**config.mk**
```make
export PLATFORM = ihp-sg13g2
export DESIGN_NAME = mem_arbiter
export DESIGN_NICKNAME = d
export VERILOG_FILES = /design/src/rtl/mem_arbiter_pkg.sv /design/src/rtl/mem_arbiter.sv
export SDC_FILE = /design/constraint.sdc
export NUM_CORES = 1
export LEC_CHECK = 0
export BUFFER_PORTS_ARGS = -buffer_cell sg13g2_buf_4
export CAP_MARGIN = 10
export CORE_MARGIN = 22
export CORE_UTILIZATION = 35
export CTS_CLUSTER_SIZE = 4
export DETAILED_ROUTE_END_ITERATION = 16
export PLACE_DENSITY = 0.89
export SETUP_SLACK_MARGIN = 0.02
export SLEW_MARGIN = 20
export SYNTH_ARGS = -nofsm -noshare
export SYNTH_HDL_FRONTEND = slang
export SYNTH_SLANG_ARGS = --single-unit
```
**constraint.sdc**
```tcl
create_clock -name clk -period 1.1 [get_ports clk]
set_clock_uncertainty 0.15 [all_clocks]
set_input_delay 0.11 -clock clk [delete_from_list [all_inputs] [get_ports clk]]
set_output_delay 0.11 -clock clk [all_outputs]
set_load 0.005 [all_outputs]
```
**src/rtl/mem_arbiter_pkg.sv**
```systemverilog
// Shared definitions for the data-memory arbiter: FSM encoding and starvation limit.
package mem_arbiter_pkg;

  typedef enum logic {
    NORM     = 1'b0,
    EXT_RESP = 1'b1
  } arb_state_t;

  localparam int STARVE_MAX_DEF = 4;
  localparam int CNT_W          = 4;

endpackage

```
**src/rtl/mem_arbiter.sv**
```systemverilog
// Data-memory arbiter between the pipeline MEM stage (zero latency) and a secondary
// loader/debug port (one-cycle acked), with a starvation bound on the secondary port.
//
// state    | meaning
// NORM     | ext may be granted; CPU grants count toward the starvation bound
// EXT_RESP | ext_ack pulses; ext is not granted, CPU may be
module mem_arbiter
  import mem_arbiter_pkg::*;
#(
  parameter int STARVE_MAX = STARVE_MAX_DEF
) (
  input  logic        clk,
  input  logic        reset,
  input  logic        cpu_req,
  input  logic        cpu_we,
  input  logic [31:0] cpu_addr,
  input  logic [31:0] cpu_wdata,
  output logic [31:0] cpu_rdata,
  output logic        cpu_stall,
  input  logic        ext_req,
  input  logic        ext_we,
  input  logic [31:0] ext_addr,
  input  logic [31:0] ext_wdata,
  output logic        ext_ack,
  output logic [31:0] ext_rdata,
  output logic        ext_err,
  output logic [31:0] dm_addr,
  output logic [31:0] dm_wdata,
  output logic        dm_we,
  input  logic [31:0] dm_rdata
);

  localparam logic [CNT_W-1:0] CNT_MAX = CNT_W'(STARVE_MAX);

  arb_state_t       state;
  logic [CNT_W-1:0] starve_cnt;
  logic             ext_armed;
  logic             ext_misaligned;
  logic             ext_elig;
  logic             grant_ext;
  logic             grant_cpu;

  assign ext_misaligned = (ext_addr[1:0] != 2'b00);
  // ext_armed blocks re-serving a request that stayed high past its ack
  assign ext_elig       = ext_req && (state == NORM) && ext_armed;
  assign grant_ext      = ext_elig && (!cpu_req || (starve_cnt == CNT_MAX));
  assign grant_cpu      = cpu_req && !grant_ext;

  always_comb begin
    dm_addr  = '0;
    dm_wdata = '0;
    dm_we    = 1'b0;
    if (grant_ext) begin
      dm_addr  = ext_addr;
      dm_wdata = ext_wdata;
      dm_we    = ext_we && !ext_misaligned;
    end else if (grant_cpu) begin
      dm_addr  = cpu_addr;
      dm_wdata = cpu_wdata;
      dm_we    = cpu_we;
    end
    if (!reset) dm_we = 1'b0;
  end

  assign cpu_rdata = grant_cpu ? dm_rdata : '0;
  assign cpu_stall = cpu_req && !grant_cpu;

  always_ff @(posedge clk or negedge reset) begin
    if (!reset) begin
      state      <= NORM;
      starve_cnt <= '0;
      ext_armed  <= 1'b1;
      ext_ack    <= 1'b0;
      ext_err    <= 1'b0;
      ext_rdata  <= '0;
    end else begin
      case (state)
        NORM:     state <= grant_ext ? EXT_RESP : NORM;
        EXT_RESP: state <= NORM;
        default:  state <= NORM;
      endcase

      ext_ack   <= grant_ext;
      ext_err   <= grant_ext && ext_misaligned;
      ext_rdata <= (grant_ext && !ext_misaligned) ? dm_rdata : '0;

      if (!ext_req)       ext_armed <= 1'b1;
      else if (grant_ext) ext_armed <= 1'b0;

      if (grant_ext || !ext_req)
        starve_cnt <= '0;
      else if (grant_cpu && (state == NORM) && (starve_cnt != CNT_MAX))
        starve_cnt <= starve_cnt + 1'b1;
    end
  end

endmodule

```
**ihp-sg13g2_excerpts/config.mk**
```make
# Excerpt of ihp-sg13g2/config.mk
# The design's config.mk overrides what is set with ?=.
export DONT_USE_CELLS += \
sg13g2_lgcp_1 \
sg13g2_sighold \
sg13g2_slgcp_1 \
sg13g2_dfrbp_2
export CORE_MARGIN ?= 17.5
export PLACE_DENSITY ?= 0.65
export MIN_ROUTING_LAYER    ?= Metal2
export MAX_ROUTING_LAYER    ?= Metal5
```
**ihp-sg13g2_excerpts/tech.lef**
```lef
# Excerpt of ihp-sg13g2/lef/sg13g2_tech.lef
LAYER Metal1
  TYPE ROUTING ;
  DIRECTION HORIZONTAL ;
  PITCH 0.42 ;
  WIDTH 0.16 ;
END Metal1
LAYER Metal2
  TYPE ROUTING ;
  DIRECTION VERTICAL ;
  PITCH 0.48 ;
  WIDTH 0.20 ;
END Metal2
LAYER Metal3
  TYPE ROUTING ;
  DIRECTION HORIZONTAL ;
  PITCH 0.42 ;
  WIDTH 0.20 ;
END Metal3
LAYER Metal4
  TYPE ROUTING ;
  DIRECTION VERTICAL ;
  PITCH 0.48 ;
  WIDTH 0.20 ;
END Metal4
LAYER Metal5
  TYPE ROUTING ;
  DIRECTION HORIZONTAL ;
  PITCH 0.42 ;
  WIDTH 0.20 ;
END Metal5
# Excerpt of ihp-sg13g2/lef/sg13g2_stdcell.lef
SITE CoreSite
  CLASS CORE ;
  SIZE 0.48 BY 3.78 ;
END CoreSite
```
**ihp-sg13g2_excerpts/setRC.tcl**
```tcl
# Excerpt of ihp-sg13g2/setRC.tcl
# kohm/um and pF/um, for estimates until the routed wires are extracted.
set_layer_rc -layer Metal2 -resistance 2.53519E-03 -capacitance 1.69121E-04
set_layer_rc -layer Metal3 -resistance 1.54329E-03 -capacitance 1.82832E-04
set_layer_rc -layer Metal4 -resistance 6.31424E-04 -capacitance 1.66454E-04
set_layer_rc -layer Metal5 -resistance 6.84051E-04 -capacitance 8.57431E-05
set_wire_rc -signal -resistance 2.07259E-03 -capacitance 1.73072E-04
set_wire_rc -clock -resistance 2.48603E-03 -capacitance 1.44812E-04
```
**ihp-sg13g2_excerpts/cells.lib**
```liberty
/* Parts of the Liberty data used for synthesis and timing (excerpt, values as in the source). It
   holds, for a selection of cell families, the type with the most total area after synthesis (run
   1). It also covers part of the worst setup path after synthesis (run 1). Some of that path's arcs
   have their delay table, with only the index points near the path's slews and loads. Everything
   else is left out. */
/* ihp-sg13g2/lib/sg13g2_stdcell_typ_1p20V_25C.lib */
library (sg13g2_stdcell_typ_1p20V_25C) {
  delay_model : table_lookup;
  capacitive_load_unit (1,pf);
  leakage_power_unit : "1pW";
  time_unit : "1ns";
  voltage_unit : "1V";
  input_threshold_pct_fall : 50;
  input_threshold_pct_rise : 50;
  nom_temperature : 25;
  nom_voltage : 1.2;
  output_threshold_pct_fall : 50;
  output_threshold_pct_rise : 50;
  slew_lower_threshold_pct_fall : 20;
  slew_lower_threshold_pct_rise : 20;
  slew_upper_threshold_pct_fall : 80;
  slew_upper_threshold_pct_rise : 80;
  operating_conditions (sg13g2_stdcell_typ_1p20V_25C) {
    process : 1;
    temperature : 25;
    voltage : 1.2;
  }
  lu_table_template (TIMING_DELAY_7x7ds1) {
    variable_1 : input_net_transition;
    variable_2 : total_output_net_capacitance;
  }
  cell (sg13g2_and2_1) {
    area : 9.072;
    cell_leakage_power : 137.61;
    pin (X) {
      direction : "output";
      function : "(A*B)";
    }
    pin (A) {
      direction : "input";
      capacitance : 0.00254256;
      rise_capacitance : 0.00254437;
      fall_capacitance : 0.00254074;
    }
    pin (B) {
      direction : "input";
      capacitance : 0.00253612;
      rise_capacitance : 0.0025895;
      fall_capacitance : 0.00248274;
    }
  }
  cell (sg13g2_and3_1) {
    area : 12.7008;
    pin (X) {
      direction : "output";
      function : "(A*B*C)";
      timing () {
        related_pin : "B";
        timing_sense : positive_unate;
        timing_type : combinational;
        cell_rise (TIMING_DELAY_7x7ds1) {
          index_1 ("0.0186, 0.0966");
          index_2 ("0.001, 0.0234");
          values ( \
            "0.0991048, 0.174572", \
            "0.129781, 0.205969" \
          );
        }
      }
    }
    pin (A) {
      direction : "input";
      capacitance : 0.00253572;
      rise_capacitance : 0.0025286;
      fall_capacitance : 0.00254283;
    }
    pin (B) {
      direction : "input";
      capacitance : 0.00251441;
      rise_capacitance : 0.00255653;
      fall_capacitance : 0.00247229;
    }
    pin (C) {
      direction : "input";
      capacitance : 0.00252248;
      rise_capacitance : 0.00257661;
      fall_capacitance : 0.00246835;
    }
  }
  cell (sg13g2_buf_2) {
    area : 9.072;
    pin (X) {
      direction : "output";
      function : "A";
      timing () {
        related_pin : "A";
        timing_sense : positive_unate;
        timing_type : combinational;
        cell_rise (TIMING_DELAY_7x7ds1) {
          index_1 ("0.0186, 0.0966");
          index_2 ("0.001, 0.0468");
          values ( \
            "0.0560683, 0.126202", \
            "0.0935084, 0.164723" \
          );
        }
      }
    }
    pin (A) {
      direction : "input";
      capacitance : 0.00261926;
      rise_capacitance : 0.002663;
      fall_capacitance : 0.00257552;
    }
  }
  cell (sg13g2_buf_4) {
    area : 14.5152;
    pin (X) {
      direction : "output";
      function : "A";
      timing () {
        related_pin : "A";
        timing_sense : positive_unate;
        timing_type : combinational;
        cell_rise (TIMING_DELAY_7x7ds1) {
          index_1 ("0.0186, 0.0966");
          index_2 ("0.001, 0.0936");
          values ( \
            "0.0708627, 0.146472", \
            "0.112562, 0.189354" \
          );
        }
      }
    }
    pin (A) {
      direction : "input";
      capacitance : 0.00370215;
      rise_capacitance : 0.0038592;
      fall_capacitance : 0.00354511;
    }
  }
  cell (sg13g2_buf_8) {
    area : 23.5872;
    pin (X) {
      direction : "output";
      function : "A";
      timing () {
        related_pin : "A";
        timing_sense : positive_unate;
        timing_type : combinational;
        cell_rise (TIMING_DELAY_7x7ds1) {
          index_1 ("0.0186, 0.0966");
          index_2 ("0.001, 0.1872");
          values ( \
            "0.0558704, 0.128711", \
            "0.0936785, 0.167695" \
          );
        }
      }
    }
    pin (A) {
      direction : "input";
      capacitance : 0.00856578;
      rise_capacitance : 0.00870885;
      fall_capacitance : 0.00842272;
    }
  }
  cell (sg13g2_dfrbpq_1) {
    area : 48.9888;
    cell_leakage_power : 510.516;
    pin (Q) {
      direction : "output";
      function : "IQ";
      timing () {
        related_pin : "CLK";
        timing_sense : non_unate;
        timing_type : rising_edge;
        cell_fall (TIMING_DELAY_7x7ds1) {
          index_1 ("0.0186, 0.0966");
          index_2 ("0.001, 0.0234, 0.039");
          values ( \
            "0.154285, 0.209118, 0.243731", \
            "0.191894, 0.246853, 0.281603" \
          );
        }
      }
    }
    pin (CLK) {
      direction : "input";
      capacitance : 0.00276968;
      rise_capacitance : 0.00296935;
      fall_capacitance : 0.00253673;
    }
    pin (D) {
      direction : "input";
      capacitance : 0.00141962;
      rise_capacitance : 0.00140953;
      fall_capacitance : 0.00142972;
    }
    pin (RESET_B) {
      direction : "input";
      capacitance : 0.00508666;
      rise_capacitance : 0.00509659;
      fall_capacitance : 0.00507838;
    }
    ff (IQ,IQN) {
      clear : "RESET_B'";
      clocked_on : "CLK";
      next_state : "D";
    }
  }
  cell (sg13g2_nand3_1) {
    area : 9.072;
    cell_leakage_power : 87.1848;
    pin (Y) {
      direction : "output";
      function : "!(A*B*C)";
    }
    pin (A) {
      direction : "input";
      capacitance : 0.00287977;
      rise_capacitance : 0.00291574;
      fall_capacitance : 0.0028438;
    }
    pin (B) {
      direction : "input";
      capacitance : 0.00300949;
      rise_capacitance : 0.00311491;
      fall_capacitance : 0.00290407;
    }
    pin (C) {
      direction : "input";
      capacitance : 0.00297917;
      rise_capacitance : 0.00310025;
      fall_capacitance : 0.00285809;
    }
  }
  cell (sg13g2_o21ai_1) {
    area : 9.072;
    cell_leakage_power : 126.64;
    pin (Y) {
      direction : "output";
      function : "!((A1+A2)*B1)";
      timing () {
        related_pin : "A2";
        timing_sense : negative_unate;
        timing_type : combinational;
        cell_rise (TIMING_DELAY_7x7ds1) {
          index_1 ("0.0186, 0.0966");
          index_2 ("0.001, 0.0234, 0.039");
          values ( \
            "0.0584838, 0.216364, 0.323736", \
            "0.0878974, 0.251992, 0.359716" \
          );
        }
      }
    }
    pin (A1) {
      direction : "input";
      capacitance : 0.00337155;
      rise_capacitance : 0.00346418;
      fall_capacitance : 0.00327892;
    }
    pin (A2) {
      direction : "input";
      capacitance : 0.0033406;
      rise_capacitance : 0.00352754;
      fall_capacitance : 0.00315366;
    }
    pin (B1) {
      direction : "input";
      capacitance : 0.00320963;
      rise_capacitance : 0.00329962;
      fall_capacitance : 0.00311964;
    }
  }
  cell (sg13g2_or2_1) {
    area : 9.072;
    pin (X) {
      direction : "output";
      function : "(A+B)";
      timing () {
        related_pin : "A";
        timing_sense : positive_unate;
        timing_type : combinational;
        cell_fall (TIMING_DELAY_7x7ds1) {
          index_1 ("0.0186, 0.0966");
          index_2 ("0.001, 0.0234, 0.039");
          values ( \
            "0.0927283, 0.157376, 0.193404", \
            "0.122088, 0.187558, 0.223618" \
          );
        }
      }
    }
    pin (A) {
      direction : "input";
      capacitance : 0.00246875;
      rise_capacitance : 0.0024593;
      fall_capacitance : 0.00247819;
    }
    pin (B) {
      direction : "input";
      capacitance : 0.00229712;
      rise_capacitance : 0.00234896;
      fall_capacitance : 0.00224527;
    }
  }
}
```
* Cells and area after synthesis (run 1), for the excerpt's cell types
** Cells by type
- dfrbpq_1 :: number 39, total area 1910.6 um^2
- o21ai_1 :: number 68, total area 616.9 um^2
- and2_1 :: number 66, total area 598.8 um^2
- nand3_1 :: number 66, total area 598.8 um^2
- buf_4 :: number 12, total area 174.2 um^2
- buf_2 :: number 11, total area 99.8 um^2
- buf_8 :: number 3, total area 70.8 um^2
- and3_1 :: number 4, total area 50.8 um^2
- or2_1 :: number 2, total area 18.1 um^2
- types not in the excerpt (10) :: number 89, total area 575.2 um^2
- all cells :: number 360, total area 4713.8 um^2

* Slew, load and delay along the worst setup path after synthesis (run 1)
Ideal clock, no wire load.
** Launch
- Path kind :: reg-to-reg
- Launch clock arrival :: 0.0000 ns
** Arcs
- dfrbpq_1 :: pins CLK->Q, edges rise->fall, input transition 0.0000 ns, fanout 6, load 0.0164 pF, arc delay 0.1829 ns
- or2_1 :: pins A->X, edges fall->fall, input transition 0.0586 ns, fanout 2, load 0.0054 pF, arc delay 0.1206 ns
- o21ai_1 :: pins A2->Y, edges fall->rise, input transition 0.0355 ns, fanout 1, load 0.0027 pF, arc delay 0.0767 ns
- buf_2 :: pins A->X, edges rise->rise, input transition 0.0658 ns, fanout 5, load 0.0141 pF, arc delay 0.0990 ns
- and3_1 :: pins B->X, edges rise->rise, input transition 0.0421 ns, fanout 1, load 0.0039 pF, arc delay 0.1180 ns
- buf_4 :: pins A->X, edges rise->rise, input transition 0.0373 ns, fanout 5, load 0.0313 pF, arc delay 0.1057 ns
- buf_8 :: pins A->X, edges rise->rise, input transition 0.0485 ns, fanout 10, load 0.0259 pF, arc delay 0.0802 ns
- and2_1 :: pins B->X, edges rise->rise, input transition 0.0277 ns, fanout 1, load 0.0014 pF, arc delay 0.0757 ns
** End of the path
- Data arrival time :: 0.8588 ns
- Required time :: 0.8342 ns
- Setup slack :: -0.0246 ns

==> key figures, run 1 <==
Outcome
  • Status: complete, but fails checks
  • Failing checks: negative setup slack

Floorplan
  • Tapcells: 0
  • Die Outline Area: 25,620 um^2
  • IO Pins: around 300
  • Core box area: 13,120 um^2
  • Die Ht: 160.1 um
  • Initial Utilization: around 36%
  • Die Wd: ~160 um
  • Num rows: 30

Worst setup path
  • Crit path max-delay family: simple AND/OR/NAND/NOR gates
  • Worst EP required: 840 ps
  • CP max stage cell: or4_1
  • Worst stage delay on the critical path: ~270 ps
  • CP Data Arrival Time: approximately 1400 ps
  • Crit path from: ext_armed$_DFFE_PN1P_
  • Critical Path Fanout Max: 5
  • Worst r2r src: starve_cnt[1]$_DFFE_PN0P_
  • Kind of critical path: reg -> out
  • Nature of the critical path endpoint: output pin
  • Crit path launch type: flop
  • Worst Path Buf+Inv: 4
  • CP Cell Sequence: nand2b_2, or4_1, nand2_2, buf_2, buf_8, buf_16, o21ai_1, buf_4

Clock network
  • H-tree levels: 3
  • CTS buffer count: 9
  • Sink Count: 39
  • CTS max path bufs: 2
  • CTS tree: done
  • CTS clock-pin slew for the worst setup and hold paths: roughly 50 ps
  • Worst skew pair latency: ~240 ps
  • Root Driver: buf_4

Layout
  • Diode count: 0
  • Non-filler cells, final: ~770
  • Area Growth Syn to Fin: 135.4%
  • Share of layout cells above drive strength 1: between 40% and 50%
  • Final std cell area, no fill: between 10,000 and 15,000 um^2
  • Nets: between 900 and 1k
  • Fillers: 377

STA
  • Setup_tns: -60,150 ps
  • FMAX: roughly 0.6 GHz
  • Slew @ Worst Pin: around 180 ps
  • Max-fanout violation count: 0
  • Hold Slack: between 30 and 40 ps
  • Max-slew headroom: roughly 93%
  • RSZ-0062 raised after global routing: yes
  • Max-slew violations: 0
  • Final hold violations: 0
  • Final setup fails: around 140
  • Crit path time final: 1635 ps
  • Period utilisation layout: 148.6%
  • Final setup margin: -535.0 ps

Route
  • WL final: 28.95 mm
  • Pre-antenna DRT Iters: 4
  • Detailed-route via count: between 4k and 5k
  • Final ANT Viol Nets: 0
  • Starting DRT DRC Count: roughly 350
  • Average wire per standard cell: 37.65 um
  • Vias per cell: approximately 5.7
  • Post-route DRC: 0

GRT
  • First-pass GRT wire length: about 37 mm
  • Initial antenna violation count: 0
  • Largest net degree at the start of global routing: 9
  • Vias in the first global route: 4,097
  • Total grt overflow: 0
  • GRT Total Usage: between 10 and 15%

Yosys
  • Netlist cell types: 19
  • Synthesized net count: between 500 and 600
  • Cells after synthesis: 360
  • Register area share after synthesis: about two fifths
  • Synthesized area per cell: about 13 um^2
  • Synth Warn #: 1
  • Synthesized cell area: ~4700 um^2
  • Yosys reg bits: 39

Placement
  • IO buf count: around 300
  • Placed Area: between 9000 and 10,000 um^2
  • Post-Place Setup Slack: -338.0 ps
  • Routability cong.: between 0.6 and 0.7
  • Placed insts: 700
  • DP HPWL: 19.70 mm

Pwr
  • LEAKAGE: 299.3 nW
  • PwrDens: 378.5 nW/um^2
  • Max VDD drop: just under 7 mV

Hold path
  • Worst min path class: in -> reg
  • Hold_sp: ext_req

Job
  • Number of max-cap violations: 0
## sequential cells by signal, summed over array words and instances (netlist names)
register,count
starve_cnt,4
ext_armed,1
ext_rdata,32
ext_err,1
ext_ack,1
## layout make-up
type | instances | area (um^2) | share of cell area (%)
clock buffers | 15 | 174.2 | 1.570
clock inverters | 1 | 5.443 | 0.04906
inverters | 66 | 361.1 | 3.254
multi-input cells | 225 | 2099 | 18.92
flip-flops and latches | 39 | 1916 | 17.27
repair buffers | 423 | 6539 | 58.94
## final timing paths
check	to	slack (ps)	depth (start not counted)
setup / recovery	dm_wdata[6]	-540	8
min in group asynchronous	ext_rdata[10]$_DFF_PN0_	90	2
hold / removal	starve_cnt[0]$_DFFE_PN0P_	30	3
hold reg to reg	ext_armed$_DFFE_PN1P_	290	2
setup reg to reg	ext_rdata[10]$_DFF_PN0_	-450	9
max in group asynchronous	ext_rdata[15]$_DFF_PN0_	420	3
## worst reg2reg max path: stages, from the launching register on
cell	delay [ps]
dfrbpq_1	200
or2_1	120
o21ai_1	150
buf_1	130
buf_8	90
buf_1	80
and3_2	190
buf_8	120
buf_1	90
and2_1	110
## kinds of logic after synthesis
logic type	share of synthesized area (%)
xor gates and xnor gates	0.9238
AOI/OAI and AO/OA	13.36
DFF	40.53
and+or+nand+nor	29.64
buffers and inverters	15.55
## repair_timing
item / CTS / global route
pin swaps: 80 / 18
resized for setup: 44 / 32
hold buffers: 33 / 0
endpoints found under the setup margin: 136 / 137
endpoints found under the hold margin: 33 / 0
setup buffers: 12 / 14
## power by group
part / internal, mW / switching (mW) / total (mW)
clock: 0.366 / 0.421 / 0.787
sequential: 1.95 / 0.0119 / 1.96
combinational: 0.921 / 0.531 / 1.45
total: 3.24 / 0.965 / 4.20
## cells in the final DEF, fill, tap and decap left out, types with 3 or more instances in the layout
| cell | n |
|---|---|
| dfrbpq_2 | 3 |
| xnor2_1 | 3 |
| dlygate4sd3_1 | 33 |
| buf_4 | 305 |
| buf_2 | 14 |
| and3_1 | 3 |
| inv_1 | 66 |
| buf_8 | 33 |
| buf_1 | 41 |
| nand3_1 | 66 |
| buf_16 | 12 |
| and2_2 | 5 |
| o21ai_1 | 68 |
| dfrbpq_1 | 36 |
| and2_1 | 61 |
## Yosys cell counts
master    count  area, um^2
nand4_1       2       21.77
nand2_1       4       29.03
a21o_1        1       12.70
xnor2_1       3       43.55
buf_4        12       174.2
nand2b_1      2       18.14
and2_1       66       598.8
nor2b_1       2       18.14
inv_1        66       359.3
buf_1         4       29.03
nand3_1      66       598.8
and3_1        4       50.80
buf_2        11       99.79
o21ai_1      68       616.9
buf_8         3       70.76
or2_1         2       18.14
dfrbpq_1     39        1911
or4_1         1       14.52
nor2_1        4       29.03
## metrics by stage
step           power, mW  util [%]
2_1_floorplan      2.287         -
3_3_place_gp       3.122     73.67
3_5_place_dp       3.160     73.72
4_1_cts            3.997     82.16
5_1_grt            4.313     84.58
6_report           4.200     84.58
## layer usage
layer   track usage [%]  wire length, um  vias up  part of all wire (%)
Metal1                -                -     1988                     -
Metal2            37.36            14930     2149                    52
Metal3            19.17            11710      272                    40
Metal4           0.6909             2314        4                   8.0
Metal5                0                3        -                 0.010
No activity file was read; power rests on OpenSTA's default activity.
==> run 2: changes to the inputs <==
Settings changed: CORE_UTILIZATION 35 to 39, GPL_TIMING_DRIVEN set to 0, PLACE_DENSITY 0.89 to 0.93.
Clock period 1.1 ns to 1.55 ns, I/O delays scaled along.
==> run 2 against run 1 <==
Compared with the run above: the run still ends with negative setup slack unresolved; global-route usage is 2.8 points higher; die area shrank 7.5%; via count up 20%; setup slack improved by 190 ps; final area rose by 2.2%; clock power down 36%; utilization increased by 13 points; clock-buffer cell count fell by 6; non-clock buffer count is 3 lower; sequential power fell by 29%; critical endpoint is now dm_wdata[22].
==> key figures, run 2 (synthesis results as in run 1) <==
STA
  • Crit path time final: ~1900 ps
  • Final setup margin: -346.6 ps (+188.4 ps)
  • RSZ-0062 raised after global routing: yes
  • Max-slew headroom: 87.88% (-5.0 points)
  • Final setup fails: 98 (-28%)
  • Setup_tns: -17,430 ps (+42,720 ps)
  • Hold Slack: 83.12 ps (+49.86 ps)
  • FMAX: roughly 0.53 GHz
  • Max-fanout violation count: 0 (unchanged)
  • Final hold violations: 0 (unchanged)
  • Max-slew violations: 0 (unchanged)
  • Slew @ Worst Pin: 303.9 ps (+124.7 ps)
  • Period utilisation layout: 122.4%

Floorplan
  • Die Wd: 153.9 um (-3.8%)
  • Die Outline Area: 23,700 um^2 (-7.5%)
  • Num rows: 28 (-6.7%)
  • Initial Utilization: 40.70% (+4.8 points)
  • Tapcells: 0 (unchanged)
  • IO Pins: 298 (unchanged)
  • Core box area: 11,580 um^2 (-12%)
  • Die Ht: 153.9 um (-3.8%)

Clock network
  • Sink Count: 39 (unchanged)
  • Root Driver: buf_4
  • H-tree levels: 3 (unchanged)
  • CTS max path bufs: 2 (unchanged)
  • CTS clock-pin slew for the worst setup and hold paths: 60 ps (about the same)
  • CTS tree: done
  • CTS buffer count: 9 (unchanged)
  • Worst skew pair latency: 240 ps (about the same)

Route
  • Average wire per standard cell: 46.97 um (+25%)
  • Starting DRT DRC Count: 739 (+110%)
  • Pre-antenna DRT Iters: 4 (unchanged)
  • Detailed-route via count: 5,280 (+20%)
  • Vias per cell: 6.947 (+21%)
  • Final ANT Viol Nets: 0 (unchanged)
  • Post-route DRC: 0 (unchanged)
  • WL final: 35.70 mm (+23%)

Worst setup path
  • Worst EP required: 1240 ps (+400 ps)
  • Kind of critical path: reg -> out
  • Crit path launch type: flop
  • Critical Path Fanout Max: 8 (+3)
  • CP Data Arrival Time: 1590 ps (+210 ps)
  • Nature of the critical path endpoint: output pin

Pwr
  • LEAKAGE: 226.0 nW (-24%)
  • Max VDD drop: 3.594 mV (-47%)
  • PwrDens: 265.2 nW/um^2 (-30%)

Layout
  • Largest regs: ext_rdata x32, starve_cnt x4
  • Share of layout cells above drive strength 1: 50.39% (+1.1 points)
  • Final std cell area, no fill: 11,340 um^2 (+2.2%)
  • Most common cell after layout, fill and taps aside: buf_4
  • Area Growth Syn to Fin: 140.5%
  • Diode count: 0 (unchanged)
  • Fillers: 95 (-75%)
  • Commonest non-fill, non-tap cells in the layout: 310 x buf_4, 68 x o21ai_1, 67 x inv_1, 66 x nand3_1, 59 x and2_1
  • Nets: 927 (-0.32%)
  • Largest reg by FF count: ext_rdata
  • Seq. cell area: 1916 um^2 (unchanged)
  • Footprint of the multi-input gates: 2094 um^2 (-0.26%)
  • Max reg flops: 32 (unchanged)

GRT
  • Vias in the first global route: 4,362 (+6.5%)
  • GRT Total Usage: 16.54% (+2.8 points)
  • Initial antenna violation count: 0 (unchanged)
  • Largest net degree at the start of global routing: 9 (unchanged)
  • First-pass GRT wire length: 41.07 mm (+10%)
  • Total grt overflow: 0 (unchanged)

Outcome
  • Failing checks: negative setup slack
  • Status: complete, but fails checks

Placement
  • Post-Place Setup Slack: -168.0 ps (+170.0 ps)
  • IO buf count: 297 (unchanged)
  • Routability cong.: 0.6551 (+0.55%)
  • DP HPWL: 19.42 mm (-1.4%)
  • Placed Area: 9272 um^2 (-4.1%)

Hold path
  • Worst min path class: in -> reg

Job
  • Number of max-cap violations: 0 (unchanged)
[run 2: layout make-up]
type,instances,share of cell area (%)
plain buffers,28,6.098
clock buffers,9,1.152
clock inverters,1,0.04802
inverters,66,3.169
multi-input cells,225,18.47
flip-flops and latches,39,16.90
repair buffers,392,54.16
[run 2: per-layer routing]
metal	vias to the layer above	share of wire (%)	wire, um	track usage (%)
Metal4	31	16	5837	2.119
Metal2	2616	44	15730	44.55
Metal5	-	0.80	285	0
Metal1	1988	-	-	-
Metal3	645	39	13850	22.50
[run 2: what timing repair did]
action                                  4_1_cts  5_1_grt
gates resized for setup                      90       53
hold endpoints to repair                     37        0
endpoints found under the setup margin       90      121
setup buffers                                15       15
pin swaps                                    42       64
hold buffers                                 33        0
[run 2: path summary, 6_finish.rpt]
check	start	end	slack, ps	cells past startpoint
worst max-delay path	ext_armed$_DFFE_PN1P_	dm_wdata[22]	-350	9
worst min-delay path	ext_addr[0]	ext_err$_DFF_PN0_	80	3
worst max register to register	starve_cnt[0]$_DFFE_PN0P_	ext_rdata[25]$_DFF_PN0_	20	9
worst min register to register	ext_armed$_DFFE_PN1P_	ext_armed$_DFFE_PN1P_	220	1
max in group asynchronous	reset	ext_rdata[11]$_DFF_PN0_	750	3
min in group asynchronous	reset	ext_rdata[20]$_DFF_PN0_	120	2
[run 2: power by group]
part           switching [mW]  total (mW)  internal (mW)
Combinational           0.435        1.11          0.671
Sequential             0.0119        1.40           1.38
Clock                   0.289       0.505          0.216
[run 2: metrics by stage]
step	power, mW	util [%]	std cells
2_1_floorplan	1.617	-	360
3_3_place_gp	2.121	77.91	657
3_5_place_dp	2.168	80.04	691
4_1_cts	2.773	92.92	748
5_1_grt	3.063	97.87	760
6_report	3.006	97.87	760
[run 2: worst max-delay path, stage by stage (launching register included)]
cell and delay (ps):
dfrbpq_1 210, nand2b_1 150, nor2_2 100, buf_2 120, buf_8 90, buf_2 110, buf_2 150, nand3_1 160
o21ai_1 110, buf_4 140
==> run 3: changes to the inputs <==
Settings changed: REMOVE_ABC_BUFFERS set to 1.
==> run 3 against run 2 <==
Compared with the run above: the flow still finishes with violations (negative setup slack); clock-buffer cell count is the same; global-route usage grew 0.72 points; hold slack gained 4.0 ps; sequential cell count is the same; setup slack lost 7.9 ps; cell count is the same; first-iteration DRC count shrank 0.68%; power shrank 0.77%; critical path type unchanged.
==> key figures, run 3 (synthesis results as in run 1) <==
Route
  • Average wire per standard cell: 47.38 um (+0.87%)
  • Metal2 wire length: 16.10 mm (+2.3%)
  • Metal3 wire len: 13.70 mm (-1.1%)
  • Detailed-route via count: 5,145 (-2.6%)
  • WL final: 36.01 mm (+0.87%)
  • Vias per cell: 6.770 (-2.6%)
  • Final ANT Viol Nets: 0 (unchanged)
  • Post-route DRC: 0 (unchanged)
  • Starting DRT DRC Count: 734 (-0.68%)
  • Pre-antenna DRT Iters: 4 (unchanged)
  • Routed Metal4 length: 5.793 mm (-0.75%)

Pwr
  • Comb pwr share: 35.8% (-1.0 points)
  • PwrDens: 269.7 nW/um^2 (+1.7%)
  • LEAKAGE: 222.9 nW (-1.4%)
  • Sequential power share: 46.8% (+0.4 points)
  • Max VDD drop: 4.800 mV (+34%)
  • Switching Power: 0.7435 mW (+1.1%)
  • Pint: 2.239 mW (-1.4%)
  • Switching fraction of total power: 24.93% (+0.46 points)
  • Clock Power Share: 17.4% (+0.6 points)

Worst setup path
  • Crit path max-delay family: buffers and inverters
  • Kind of critical path: reg -> out
  • R2R Setup Slk: -90 ps (-110 ps)
  • Worst r2r src: starve_cnt[2]$_DFFE_PN0P_
  • Crit path from: starve_cnt[2]$_DFFE_PN0P_
  • CP endpoint: dm_addr[16]
  • CP Cell Sequence: nand2b_1, o21ai_1, buf_2, buf_8, buf_16, buf_16, nand3_1, o21ai_1, buf_4
  • Critical Path Fanout Max: 8 (unchanged)
  • Nature of the critical path endpoint: output pin
  • Crit path launch type: flop
  • Worst EP required: 1240 ps (about the same)
  • Worst Path Buf+Inv: 5 (unchanged)
  • CP Data Arrival Time: 1600 ps (about the same)
  • CP max stage cell: o21ai_1
  • Reg2Reg Depth: 8 (-1)
  • Total number of cells along the worst setup path: 9 (unchanged)
  • Worst stage delay on the critical path: 250 ps (+40 ps)
  • Worst r2r dst: ext_rdata[20]$_DFF_PN0_

STA
  • Final setup margin: -354.5 ps (-7.853 ps)
  • Max-slew violations: 0 (unchanged)
  • Hold Slack: 87.13 ps (+4.007 ps)
  • Final setup fails: 127 (+30%)
  • Period utilisation layout: 122.9% (+0.51 points)
  • Setup_tns: -21,240 ps (-3814 ps)
  • Final hold violations: 0 (unchanged)
  • FMAX: 0.5251 GHz (-0.41%)
  • RSZ-0062 raised after global routing: yes
  • Crit path time final: 1904 ps (+7.853 ps)
  • Max-fanout violation count: 0 (unchanged)
  • Max-slew headroom: 87.86% (about the same)
  • Slew @ Worst Pin: 304.4 ps (+0.4909 ps)

Clock network
  • Worst skew pair latency: 240 ps (about the same)
  • CTS buffer count: 9 (unchanged)
  • Root Driver: buf_4
  • CTS max path bufs: 2 (unchanged)
  • H-tree levels: 3 (unchanged)
  • Sink Count: 39 (unchanged)
  • CTS tree: done
  • CTS clock-pin slew for the worst setup and hold paths: 50 ps (about the same)

GRT
  • Initial antenna violation count: 0 (unchanged)
  • Vias in the first global route: 4,514 (+3.5%)
  • First-pass GRT wire length: 42.75 mm (+4.1%)
  • GRT Total Usage: 17.26% (+0.72 points)
  • Largest net degree at the start of global routing: 9 (unchanged)
  • Total grt overflow: 0 (unchanged)

Floorplan
  • Initial Utilization: 40.70% (unchanged)
  • Tapcells: 0 (unchanged)
  • Core box area: 11,580 um^2 (unchanged)
  • Num rows: 28 (unchanged)
  • Die Wd: 153.9 um (unchanged)
  • Die Ht: 153.9 um (unchanged)
  • IO Pins: 298 (unchanged)
  • Die Outline Area: 23,700 um^2 (unchanged)

Layout
  • Largest reg by FF count: ext_rdata
  • Commonest non-fill, non-tap cells in the layout: 307 x buf_4, 68 x o21ai_1, 67 x inv_1, 66 x nand3_1, 59 x and2_1
  • Max reg flops: 32 (unchanged)
  • Most common cell after layout, fill and taps aside: buf_4
  • Diode count: 0 (unchanged)
  • Nets: 927 (unchanged)
  • Area Growth Syn to Fin: 134.6%
  • Finished Core Util: 95.47% (-2.4 points)
  • Non-filler cells, final: 760 (unchanged)
  • Share of layout cells above drive strength 1: 49.87% (-0.53 points)
  • Largest regs: ext_rdata x32, starve_cnt x4

Placement
  • Placed insts: 679 (-1.7%)
  • DP HPWL: 20.50 mm (+5.6%)
  • IO buf count: 297 (unchanged)
  • Post-Place Setup Slack: -302.2 ps (-134.2 ps)
  • Routability cong.: 0.6846 (+4.5%)

Outcome
  • Failing checks: negative setup slack
  • Status: complete, but fails checks

Hold path
  • Hold_sp: ext_addr[1]
  • Worst min path class: in -> reg

Job
  • Number of max-cap violations: 0 (unchanged)
## run 3: cell count changes in the layout (fill, tap and decap cells not counted), moves of 2 or more
cell / change
buf_1: +7
buf_16: -7
buf_2: +3
buf_4: -3
dfrbpq_1: -2
dfrbpq_2: +2
## run 3: final cells by class
class | instances | area [um^2]
inverter | 66 | 359.3
multi-input combinational | 225 | 2096
clock inverter | 1 | 5.443
clock buffer | 9 | 130.6
timing repair buffer | 420 | 6548
fill | 177 | 524.4
sequential | 39 | 1920
## run 3: metrics by stage
stage | cell area, um^2 | power [mW]
final | 11060 | 2.983
after global placement | 8651 | 2.106
after CTS | 10630 | 2.758
after detailed placement | 9028 | 2.149
after global routing | 11060 | 3.034
after floorplan | 4340 | 1.590
## run 3: power groups by stage
stage / combinational [mW] / clock, mW / sequential (mW)
final: 1.07 / 0.519 / 1.40
after global routing: 1.10 / 0.541 / 1.40
after CTS: 0.923 / 0.440 / 1.40
after detailed placement: 0.739 / 0 / 1.41
after global placement: 0.697 / 0 / 1.41
after floorplan: 0.181 / 0 / 1.41
## run 3: per-layer routing
layer	vias to the layer above	share of wire [%]	track usage, %
Metal5	-	1.2	0
Metal4	47	16	3.984
Metal3	623	38	23.74
Metal2	2491	45	44.39
Metal1	1984	-	-
## run 3: repair_timing
item,4_1_cts,5_1_grt
setup endpoints to repair,127,127
pin swaps,68,37
hold buffers,33,0
setup buffers,25,18
gates resized for setup,111,40
endpoints found under the hold margin,37,0
## run 3: worst min-delay path, cell delays in order
cell	delay [ps]
buf_4	70
nor2_1	80
nor2_1	100
## run 3: worst min path at each step
| stage | endpoint | slack, ps | cells past startpoint |
|---|---|---|---|
| 3_3_place_gp | ext_rdata[16]$_DFF_PN0_ | 160 | 2 |
| 5_1_grt | ext_err$_DFF_PN0_ | 70 | 3 |
| 6_report | ext_err$_DFF_PN0_ | 90 | 3 |
| 3_5_place_dp | ext_rdata[13]$_DFF_PN0_ | 160 | 2 |
| 4_1_cts | ext_err$_DFF_PN0_ | 10 | 3 |
| 2_1_floorplan | ext_rdata[0]$_DFF_PN0_ | 90 | 1 |
